**src/rtl/mem_arb_pkg.sv**
```systemverilog
// Shared definitions for the RAM arbiter family: FSM state encoding,
// port identifiers and default bus widths.
package mem_arb_pkg;

    localparam int ADDR_W_DEF = 9;
    localparam int DATA_W_DEF = 32;

    typedef enum logic [1:0] {
        ST_IDLE = 2'd0,
        ST_BUSY = 2'd1,
        ST_RESP = 2'd2
    } state_t;

    localparam logic PORT_A = 1'b0;
    localparam logic PORT_B = 1'b1;

endpackage

```
**src/rtl/rr_arb2.sv**
```systemverilog
// Combinational two-way round-robin picker: on a tie the port that was not
// served last wins; a lone requester always wins.
module rr_arb2
    import mem_arb_pkg::*;
(
    input  logic req_a,
    input  logic req_b,
    input  logic last,
    output logic gnt_valid,
    output logic gnt_id
);

    always_comb begin
        gnt_valid = req_a | req_b;
        gnt_id    = PORT_A;
        if (req_a && req_b) begin
            gnt_id = ~last;
        end else if (req_b) begin
            gnt_id = PORT_B;
        end
    end

endmodule

```
**src/rtl/ram_arbiter.sv**
```systemverilog
// Two-port round-robin arbiter/sequencer for a 512x32 single-port RAM.
// Each access runs IDLE (grant + latch) -> BUSY (RAM cycle) -> RESP (ack).
module ram_arbiter
    import mem_arb_pkg::*;
#(
    parameter int ADDR_W = ADDR_W_DEF,
    parameter int DATA_W = DATA_W_DEF
) (
    input  logic              clk,
    input  logic              clr,

    input  logic              req_a,
    input  logic              we_a,
    input  logic [ADDR_W-1:0] addr_a,
    input  logic [DATA_W-1:0] wdata_a,
    output logic              ack_a,
    output logic [DATA_W-1:0] rdata_a,

    input  logic              req_b,
    input  logic              we_b,
    input  logic [ADDR_W-1:0] addr_b,
    input  logic [DATA_W-1:0] wdata_b,
    output logic              ack_b,
    output logic [DATA_W-1:0] rdata_b,

    output logic              ram_read,
    output logic              ram_write,
    output logic [ADDR_W-1:0] ram_addr,
    output logic [DATA_W-1:0] ram_din,
    input  logic [DATA_W-1:0] ram_dout,

    output logic              busy
);

    state_t              state_reg;
    logic                we_reg;
    logic [ADDR_W-1:0]   addr_reg;
    logic [DATA_W-1:0]   wdata_reg;
    logic                id_reg;
    logic                last_reg;

    logic                gnt_valid;
    logic                gnt_id;

    rr_arb2 u_rr_arb2 (
        .req_a     (req_a),
        .req_b     (req_b),
        .last      (last_reg),
        .gnt_valid (gnt_valid),
        .gnt_id    (gnt_id)
    );

    always_ff @(posedge clk) begin
        if (clr) begin
            state_reg <= ST_IDLE;
            we_reg    <= 1'b0;
            addr_reg  <= '0;
            wdata_reg <= '0;
            id_reg    <= PORT_A;
            last_reg  <= PORT_B;
        end else begin
            case (state_reg)
                ST_IDLE: begin
                    if (gnt_valid) begin
                        id_reg    <= gnt_id;
                        we_reg    <= (gnt_id == PORT_B) ? we_b    : we_a;
                        addr_reg  <= (gnt_id == PORT_B) ? addr_b  : addr_a;
                        wdata_reg <= (gnt_id == PORT_B) ? wdata_b : wdata_a;
                        state_reg <= ST_BUSY;
                    end
                end
                ST_BUSY: begin
                    state_reg <= ST_RESP;
                end
                ST_RESP: begin
                    last_reg  <= id_reg;
                    state_reg <= ST_IDLE;
                end
                default: begin
                    state_reg <= ST_IDLE;
                end
            endcase
        end
    end

    // Per-port read-data register and ack decode; only the winner's register
    // captures ram_dout, and only for reads.
    logic [1:0] ack_vec;

    generate
        for (genvar gi = 0; gi < 2; gi++) begin : g_port
            logic [DATA_W-1:0] rdata_reg;

            always_ff @(posedge clk) begin
                if (clr) begin
                    rdata_reg <= '0;
                end else if (state_reg == ST_BUSY && !we_reg && id_reg == 1'(gi)) begin
                    rdata_reg <= ram_dout;
                end
            end

            assign ack_vec[gi] = (state_reg == ST_RESP) && (id_reg == 1'(gi));
        end
    endgenerate

    assign ack_a   = ack_vec[0];
    assign ack_b   = ack_vec[1];
    assign rdata_a = g_port[0].rdata_reg;
    assign rdata_b = g_port[1].rdata_reg;

    // clr blocks the write strobe immediately so an aborted write never lands.
    assign ram_read  = (state_reg == ST_BUSY) && !we_reg;
    assign ram_write = (state_reg == ST_BUSY) && we_reg && !clr;
    assign ram_addr  = addr_reg;
    assign ram_din   = wdata_reg;
    assign busy      = (state_reg != ST_IDLE);

endmodule

```
**config.mk**
```make
export PLATFORM = ihp-sg13g2
export DESIGN_NAME = ram_arbiter
export DESIGN_NICKNAME = d
export VERILOG_FILES = /design/src/rtl/mem_arb_pkg.sv /design/src/rtl/rr_arb2.sv /design/src/rtl/ram_arbiter.sv
export SDC_FILE = /design/constraint.sdc
export NUM_CORES = 1
export LEC_CHECK = 0
export BUFFER_PORTS_ARGS = -buffer_cell sg13g2_buf_2
export CORE_MARGIN = 20
export CORE_UTILIZATION = 55
export CTS_BUF_LIST = sg13g2_buf_4
export DETAILED_ROUTE_END_ITERATION = 10
export GPL_ROUTABILITY_DRIVEN = 1
export PLACE_DENSITY = 0.88
export REMOVE_ABC_BUFFERS = 1
export SLEW_MARGIN = 40
export SYNTH_ARGS = -nofsm -noshare
export SYNTH_HDL_FRONTEND = slang
export SYNTH_SLANG_ARGS = --single-unit
```
**constraint.sdc**
```tcl
create_clock -name clk -period 1.58 [get_ports clk]
set_input_delay 0.079 -clock clk [delete_from_list [all_inputs] [get_ports clk]]
set_output_delay 0.079 -clock clk [all_outputs]
set_load 0.01 [all_outputs]
```
==> results of run 1 <==
==> repair_timing <==
item / 4_1_cts / 5_1_grt
hold buffers: 38 / 3
setup buffers: 0 / 0
gates resized for setup: 0 / 0
endpoints found under the setup margin: 0 / 0
hold endpoints to repair: 38 / 3
==> power by group through the flow <==
stage / logic, uW / registers, uW / clock network [uW]
2_1_floorplan: 395 / 4120 / 0
3_3_place_gp: 839 / 4100 / 0
3_5_place_dp: 875 / 4110 / 0
4_1_cts: 936 / 4050 / 1030
5_1_grt: 1050 / 4060 / 1110
6_report: 976 / 4050 / 996
==> routing by layer <==
| metal | global-route usage, % | share of wire [%] |
|---|---|---|
| Metal5 | 0 | 0.079 |
| Metal4 | 0.463 | 4.7 |
| Metal3 | 19.6 | 47 |
| Metal2 | 28.7 | 49 |
==> critical path, delay by kind of cell (launching register included) <==
family	cells	cell delay, ns
buffers and inverters	4	0.55
flip-flops	1	0.21
AND/OR/NAND/NOR	1	0.13
==> cells by family (layout without fill, tap and decap cells) <==
group                  after synthesis  in the layout  synth area share [%]
buffers and inverters              106            429                  7.63
and+or+nand+nor                    156            156                  13.7
AOI/OAI and AO/OA                  128            128                  15.6
muxes                               64             64                  11.2
other                                1            110                0.0698
DFF                                110            110                  51.8
==> metrics by stage <==
stage	setup WS, ns	hold slack (ns)	cells	utilization, %	total power (uW)
final	0.317	0.0262	997	79.1	6030
after global routing	0.207	0.00231	997	79.1	6210
after CTS	0.314	0.00319	994	78.8	6010
after detailed placement	0.357	0.271	937	74.0	4980
after global placement	0.456	0.263	937	74.0	4940
after floorplan	-0.447	0.132	614	-	4520
==> worst min-delay path by stage <==
stage,start,end,slack [ns],depth (start not counted)
after global placement,wdata_a[2],ram_din[2],0.26,3
after global routing,we_a,we_reg,0.002,3
after floorplan,clr,id_reg,0.13,1
after CTS,wdata_a[28],ram_din[28],0.003,3
final,we_a,we_reg,0.03,3
after detailed placement,wdata_a[10],ram_din[10],0.27,3
==> cell usage in the layout, fill, tap and decap left out, types with 2 or more instances in the layout <==
master / netlist / final
buf_2: 22 / 231
dfrbpq_1: 110 / 110
inv_1: 44 / 46
mux2_2: 2 / 2
mux2_1: 62 / 62
nor2_1: 5 / 5
nor2b_1: 99 / 99
buf_4: 2 / 18
inv_2: 2 / 2
o21ai_1: 43 / 43
tiehi: 1 / 110
buf_1: 33 / 90
dlygate4sd3_1: 0 / 41
and2_1: 44 / 44
a221oi_1: 84 / 84
==> layout make-up <==
type,count,area share (%)
multi-input cells,348,29.3
clock inverters,2,0.0758
flip-flops and latches,110,37.5
tie cells,110,5.56
clock buffers,17,1.72
inverters,46,1.77
repair buffers,364,24.1
==> summary.txt, run 1 <==
Power
  – Worst vdd ir: 4.37 mV
  – Lkg Pwr: 0.359 uW
  – Sequential share of power: 67.3%
  – NetSw: 1180 uW
  – Logic pwr share: 16.2%
  – Clk pwr share: 16.5%
  – Pwr per Cell Area: 420 mW/mm^2
  – P_int: 4850 uW
  – Switching Share: 19.5%

Global routing
  – Largest net degree at the start of global routing: 17
  – Total global-route track usage: 11.9%
  – First-pass GRT wire length: 42200 um
  – Vias in the first global route: 5874
  – Initial antenna violation count: 0
  – Remaining global-route overflow: 0

Synth
  – Most used DFF post-synth: dfrbpq_1
  – Post-Syn Instances: 565
  – Synth area leaders: dfrbpq_1, a221oi_1, mux2_1
  – Synth top area share: 51.8%
  – Synth unique cells: 24
  – Synth Cell Area: 0.0104 mm^2
  – Syn_area_per_cell: 18.4 um^2
  – Post-synthesis register bit count: 110
  – Top post-synthesis cells by count: dfrbpq_1, nor2b_1, a221oi_1
  – Count of warnings emitted by yosys: 1
  – Register area share after synthesis: 51.8%
  – Most frequent cell after synthesis: dfrbpq_1
  – Post-synth top area cell: dfrbpq_1

STA
  – Final Critical Period: 1.26 ns
  – Final period utilization: 79.9%
  – Max-slew headroom: 90.1%
  – Worst Tran Pin Value: 0.248 ns
  – Unrepaired setup endpoints after global routing: false
  – Fin Clk Skew: 0.00952 ns
  – Fmax: 792 MHz
  – Setup Total Neg Slack: 0 ns
  – Max-fanout violation count: 1
  – Final count of hold timing violations: 0
  – Setup Viol. Count Final: 0
  – Max Slew Vio Count: 0

Floorplan
  – Chip height: 177 um
  – Io pins: 230
  – Tap Cells: 0
  – Core Region: 0.0182 mm^2
  – Chip Width: 177 um
  – Die area: 0.0315 mm^2
  – Site Rows: 35
  – Initial Util: 57.2%

Clock tree
  – TritonCTS clock tree: built
  – Clock sinks: 110
  – Clock buffer depth: 2
  – Clk root buf: buf_4
  – Worst-Skew Late Latency: 0.29 ns
  – Clock transition at path regs: 0.06 ns
  – H-tree depth: 4
  – Number of CTS-inserted buffers: 17

Status
  – Failing checks: fanout limit
  – Outcome: finished with violations

Setup path
  – Startpoint class of the critical path: flop
  – Worst setup path class: reg -> out
  – CP max stage cell: dfrbpq_1
  – Worst reg-to-reg setup slack: 0.38 ns
  – Worst EP arrival: 1.18 ns
  – Crit-path most repeated cell: buf_1
  – Setup crit start: state_reg[0]
  – CP Max Fanout: 8
  – Crit Reg-Reg Startpoint: state_reg[0]
  – Slowest cell delay on critical path: 0.21 ns
  – Setup crit end: busy
  – Cells along the critical path: nor2_1, inv_2, buf_1, buf_1, buf_2
  – R2R depth: 6
  – Reg-to-reg endpoint: ram_din[6]
  – WP data required: 1.50 ns
  – CP endpoint kind: output pin

Route
  – WL per Instance: 29.3 um
  – Residual DRC: 0
  – WL final: 29300 um
  – Via-to-Cell Ratio: 5.77
  – DR vias: 5752
  – Final ANT Viol Nets: 0
  – DRT Pass-1 Iters: 5
  – Metal2 WL: 14200 um
  – WL Metal3: 13700 um
  – Metal4 wire length: 1370 um
  – Initial drt markers: 447

Layout
  – Seq. cell area: 0.00539 mm^2
  – Area of the multi-input gates: 0.00421 mm^2
  – Layout fillers: 660
  – Layout cell share with drive strength beyond 1: 25.7%
  – Area growth syn-to-layout: 38.2%
  – Final Cell Area: 0.0144 mm^2
  – Nets: 1117
  – Antenna Cells: 0

Place
  – DP Wirelength: 22700 um
  – # port buffers: 229
  – Routability cong.: 0.590
  – Cell area after placement: 0.0134 mm^2

Hold path
  – Hold WC Path Type: in -> reg

Job
  – Maxcap violations: 0
Note: power is estimated with default switching activity, not from simulation.
==> run 2, diff against run 1 <==
CORE_UTILIZATION = 47   (was 55)
PLACE_DENSITY = 0.8   (was 0.88)
clock period = 1.1 ns   (was 1.58 ns; I/O delays follow)
==> run 2 against run 1 <==
  * The run still ends with fanout limit unresolved
  * Design area rose by 3.9%
  * Combinational power rose by 51%
  * Worst hold slack got worse by 0.0031 ns
  * Clock power rose by 42%
  * Flip-flop and latch count did not move
  * Via count fell by 3.0%
  * Clock skew fell by 0.00093 ns
  * Clock-buffer cell count did not move
  * First-iteration DRC count fell by 11%
  * Non-clock buffer count rose by 29
  * Final cell count rose by 2.9%
  * Setup slack got worse by 0.27 ns
  * Largest power group unchanged
  * Highest routed layer unchanged
==> summary.txt, run 2 (synthesized netlist as in run 1, its figures left out) <==
Status
  – Outcome: finished with violations
  – Failing checks: fanout limit

Floorplan
  – Site Rows: 38 (+8.6%)
  – Io pins: 230 (unchanged)
  – Die area: 0.0356 mm^2 (+13%)
  – Chip height: 189 um (+6.3%)
  – Initial Util: 48.8% (-8.4 points)
  – Chip Width: 189 um (+6.3%)
  – Core Region: 0.0213 mm^2 (+17%)
  – Tap Cells: 0 (unchanged)

Layout
  – Area growth syn-to-layout: 43.6%
  – Layout cell share with drive strength beyond 1: 28.4% (+2.7 points)
  – Nets: 1146 (+2.6%)
  – Non-Filler Instances: 1026 (+2.9%)
  – Most frequent cells in the layout: buf_2, dfrbpq_1, tiehi, nor2b_1, a221oi_1
  – Leading cell type in the layout, fill and taps excluded: buf_2
  – Antenna Cells: 0 (unchanged)

Power
  – Worst vdd ir: 7.19 mV (+65%)
  – Overall Power: 8690 uW (+44%)
  – Lkg Pwr: 0.509 uW (+42%)
  – Pwr per Cell Area: 582 mW/mm^2 (+39%)

STA
  – Max Slew Vio Count: 0 (unchanged)
  – Max-fanout violation count: 1 (unchanged)
  – Max-slew headroom: 92.2% (+2.1 points)
  – Worst Tran Pin Value: 0.196 ns (-0.0516 ns)
  – Setup Viol. Count Final: 0 (unchanged)
  – Unrepaired setup endpoints after global routing: false
  – Final count of hold timing violations: 0 (unchanged)
  – Fin Clk Skew: 0.00859 ns (-0.000932 ns)
  – Final period utilization: 95.9%
  – Final Critical Period: 1.06 ns
  – Fmax: 948 MHz

Clock tree
  – TritonCTS clock tree: built
  – H-tree depth: 4 (unchanged)
  – Number of CTS-inserted buffers: 17 (unchanged)
  – Clock buffer depth: 2 (unchanged)
  – Clock transition at path regs: 0.06 ns (about the same)
  – Worst-Skew Late Latency: 0.30 ns (about the same)
  – Clk root buf: buf_4
  – Post-CTS Setup Bufs: 0 (unchanged)
  – Clock sinks: 110 (unchanged)

Route
  – WL final: 28100 um (-4.0%)
  – Via-to-Cell Ratio: 5.44 (-5.8%)
  – DRT Pass-1 Iters: 5 (unchanged)
  – Final ANT Viol Nets: 0 (unchanged)
  – Metal2 WL: 14300 um (+0.44%)
  – WL Metal3: 13000 um (-4.9%)
  – Metal4 wire length: 822 um (-40%)
  – Initial drt markers: 398 (-11%)
  – Residual DRC: 0 (unchanged)
  – WL per Instance: 27.4 um (-6.7%)
  – DR vias: 5577 (-3.0%)

Setup path
  – Worst setup path class: in -> reg
  – Worst reg-to-reg setup slack: 0.10 ns (-0.28 ns)
  – Buf/Inv on CP: 5 (+1)
  – CP max stage cell: dlygate4sd3_1
  – CP Max Fanout: 8 (unchanged)
  – CP endpoint kind: flop
  – Worst EP arrival: 1.21 ns (+0.03 ns)
  – Slowest cell delay on critical path: 0.36 ns (+0.15 ns)
  – CP delay by family, top: buffers and inverters
  – Cells along the critical path: dlygate4sd3_1, buf_2, inv_2, buf_2, buf_1, a221oi_1, a221oi_1
  – Startpoint class of the critical path: input pin
  – WP data required: 1.25 ns (-0.25 ns)

Global routing
  – Vias in the first global route: 5673 (-3.4%)
  – Initial antenna violation count: 0 (unchanged)
  – First-pass GRT wire length: 40900 um (-3.1%)
  – Largest net degree at the start of global routing: 17 (unchanged)
  – Remaining global-route overflow: 0 (unchanged)
  – Total global-route track usage: 10.1% (-1.8 points)

Place
  – Placed Cells: 944 (+0.75%)
  – DP Wirelength: 21500 um (-5.3%)
  – # port buffers: 229 (unchanged)
  – Routability cong.: 0.607 (+2.8%)

Job
  – Maxcap violations: 0 (unchanged)

Hold path
  – Hold WC Path Type: in -> reg
==> run 2: layout make-up <==
type,instances,area [um^2]
Clock buffer,17,247
Clock inverter,2,10.9
Fill cell,964,6380
Inverter,46,254
Multi-Input combinational cell,348,4210
Sequential cell,110,5390
Tie cell,110,798
Timing Repair Buffer,393,4020
==> run 2: layer usage <==
layer | vias to the layer above | part of all wire [%] | global-route usage (%)
Metal1 | 2893 | - | -
Metal2 | 2500 | 51 | 24.4
Metal3 | 178 | 46 | 16.9
Metal4 | 6 | 2.9 | 0.0125
Metal5 | - | 0.075 | 0
==> run 2: power breakdown <==
part / internal [uW] / total (uW) / switching (uW)
sequential: 5720 / 5820 / 95.8
combinational: 761 / 1470 / 706
clock: 572 / 1410 / 834
==> run 2: worst register-to-register path, stage by stage, from the launching register on <==
cell      delay (ns)
dfrbpq_1        0.19
nand2_1         0.05
buf_1           0.16
buf_1           0.19
a221oi_1        0.11
a221oi_1        0.17
==> run 2: repair_timing <==
action                                 in CTS  in global routing
resized for setup                           1                  5
endpoints found under the hold margin      43                 29
hold buffers                               43                 20
setup endpoints to repair                   1                 33
cloned                                      0                  0
==> run 2: worst paths after layout <==
kind,from,end,cells past startpoint
hold / removal,ram_dout[20],rdata_b[20],3
setup reg to reg,last_reg,ram_din[1],5
setup / recovery,req_b,ram_din[13],7
hold reg to reg,ram_din[29],ram_din[29],2
==> run 2: metrics by stage <==
stage                     TNS (ns)  setup slack, ns  util (%)  hold WS, ns  area, um^2
after global routing             0          0.00418      70.1     0.000278       14900
after floorplan             -51.34           -0.927         -        0.108       10600
final                            0           0.0448      70.1       0.0231       14900
after detailed placement         0           0.0124      64.0        0.241       13600
after global placement           0            0.125      63.9        0.236       13600
after CTS                        0          0.00558      68.5      0.00204       14600
==> run 3, diff against run 2 <==
CORE_UTILIZATION = 55   (was 47)
PLACE_DENSITY = 0.88   (was 0.8)
clock period = 1.35 ns   (was 1.1 ns; I/O delays follow)
==> run 3 against run 2 <==
  * The run still ends with fanout limit unresolved
  * Sequential power is 18% lower
  * Design area decreased by 3.2%
  * Critical path type is now reg -> reg
  * First-iteration DRC count grew 12%
==> summary.txt, run 3 (synthesized netlist as in run 1, its figures left out) <==
Status
  – Outcome: finished with violations
  – Failing checks: fanout limit

Setup path
  – Reg-to-reg endpoint: ram_din[20]
  – Worst reg-to-reg setup slack: 0.17 ns (+0.07 ns)
  – Startpoint class of the critical path: flop
  – R2R depth: 5 (unchanged)
  – CP endpoint kind: flop
  – Worst setup path class: reg -> reg
  – WP data required: 1.46 ns (+0.21 ns)
  – Setup crit end: ram_din[20]
  – Crit Reg-Reg Startpoint: state_reg[0]
  – Worst EP arrival: 1.29 ns (+0.08 ns)
  – CP Max Fanout: 8 (unchanged)
  – Setup crit start: state_reg[0]

Global routing
  – First-pass GRT wire length: 43000 um (+5.1%)
  – Largest net degree at the start of global routing: 17 (unchanged)
  – Remaining global-route overflow: 0 (unchanged)
  – Total global-route track usage: 12.1% (+2.0 points)
  – Initial antenna violation count: 0 (unchanged)
  – Vias in the first global route: 5900 (+4.0%)

Floorplan
  – Core Region: 0.0182 mm^2 (-15%)
  – Site Rows: 35 (-7.9%)
  – Io pins: 230 (unchanged)
  – Initial Util: 57.2% (+8.4 points)
  – Chip height: 177 um (-6.0%)
  – Die area: 0.0315 mm^2 (-12%)
  – Tap Cells: 0 (unchanged)
  – Chip Width: 177 um (-6.0%)

Clock tree
  – Post-CTS Setup Bufs: 0 (unchanged)
  – Clock sinks: 110 (unchanged)
  – Clock buffer depth: 2 (unchanged)
  – Post-CTS resize count: 0 (-1)
  – Clk root buf: buf_4
  – H-tree depth: 4 (unchanged)
  – Clock transition at path regs: 0.05 ns (about the same)
  – Worst-Skew Late Latency: 0.29 ns (about the same)
  – TritonCTS clock tree: built
  – Number of CTS-inserted buffers: 17 (unchanged)
  – Hold-fix buffers, CTS: 42 (-2.3%)

STA
  – Unrepaired setup endpoints after global routing: false
  – Max-slew headroom: 89.7% (-2.4 points)
  – Final count of hold timing violations: 0 (unchanged)
  – Fin Clk Skew: 0.0105 ns (+0.00189 ns)
  – Max Slew Vio Count: 0 (unchanged)
  – Fmax: 850 MHz
  – Setup Viol. Count Final: 0 (unchanged)
  – Final setup margin: 0.174 ns (+0.129 ns)
  – Fin Hold WS: 0.0346 ns (+0.0115 ns)
  – Worst Tran Pin Value: 0.257 ns (+0.0608 ns)
  – Final period utilization: 87.1%
  – Final Critical Period: 1.18 ns
  – Max-fanout violation count: 1 (unchanged)

Place
  – # port buffers: 229 (unchanged)
  – DP Wirelength: 22500 um (+4.7%)
  – Placement Setup Slack: 0.245 ns (+0.233 ns)
  – Routability cong.: 0.603 (-0.54%)

Layout
  – Leading cell type in the layout, fill and taps excluded: buf_2
  – Antenna Cells: 0 (unchanged)
  – Most frequent cells in the layout: buf_2, dfrbpq_1, tiehi, nor2b_1, a221oi_1
  – Area growth syn-to-layout: 39.0%
  – Nets: 1120 (-2.3%)
  – Layout cell share with drive strength beyond 1: 27.1% (-1.3 points)

Route
  – DR vias: 5744 (+3.0%)
  – Metal2 WL: 14000 um (-1.6%)
  – DRT Pass-1 Iters: 5 (unchanged)
  – WL Metal3: 13400 um (+3.0%)
  – WL final: 29100 um (+3.7%)
  – Initial drt markers: 447 (+12%)
  – Final ANT Viol Nets: 0 (unchanged)
  – Via-to-Cell Ratio: 5.74 (+5.7%)
  – Residual DRC: 0 (unchanged)
  – WL per Instance: 29.1 um (+6.4%)
  – Metal4 wire length: 1700 um (+110%)

Job
  – Maxcap violations: 0 (unchanged)

Power
  – Pwr per Cell Area: 489 mW/mm^2 (-16%)
  – Worst vdd ir: 6.20 mV (-14%)
  – Lkg Pwr: 0.354 uW (-31%)

Hold path
  – Hold WC Path Type: in -> reg
  – Hold depth: 3 (unchanged)
==> run 3: changes by cell type in the layout (fill, tap and decap cells not counted), sizes merged <==
cell and delta:
buf -5, dlygate4sd3 -21
==> run 3: stage by stage <==
step | std cells | util (%) | cell area (um^2) | power, uW | setup TNS, ns
after floorplan | 614 | - | 10600 | 5290 | -26.80
after global placement | 939 | 74.4 | 13500 | 5800 | 0
after detailed placement | 939 | 74.4 | 13500 | 5840 | 0
after CTS | 1000 | 79.6 | 14400 | 7030 | 0
after global routing | 1000 | 79.6 | 14400 | 7280 | 0
final | 1000 | 79.6 | 14400 | 7060 | 0
==> run 3: final cells by class <==
class,instances,area (um^2)
Sequential cell,110,5390
Multi-Input combinational cell,348,4210
Fill cell,659,3710
Timing Repair Buffer,367,3550
Tie cell,110,798
Inverter,46,254
Clock buffer,17,247
Clock inverter,2,10.9
==> run 3: how the worst min path moves through the flow <==
stage                   to         from
5_1_grt             id_reg        req_b
3_5_place_dp   ram_din[17]  wdata_a[17]
3_3_place_gp   ram_din[21]  wdata_a[21]
2_1_floorplan       id_reg          clr
6_report            id_reg        req_b
4_1_cts             id_reg        req_b
==> run 3: layer usage <==
layer	track usage [%]	share of wire (%)
Metal2	30.0	48
Metal3	19.3	46
Metal4	0.478	5.8
Metal5	0	0.048
==> run 3: power by group <==
group	internal (uW)	switching (uW)	total, uW
clock	467	688	1160
sequential	4660	88.0	4750
combinational	568	591	1160
total	5690	1370	7060
==> run 3: worst max-delay path, cell delays in order, from the launching register on <==
cell	delay, ns
dfrbpq_1	0.21
nor2_1	0.14
nand2b_1	0.11
buf_2	0.14
buf_1	0.16
a221oi_1	0.25
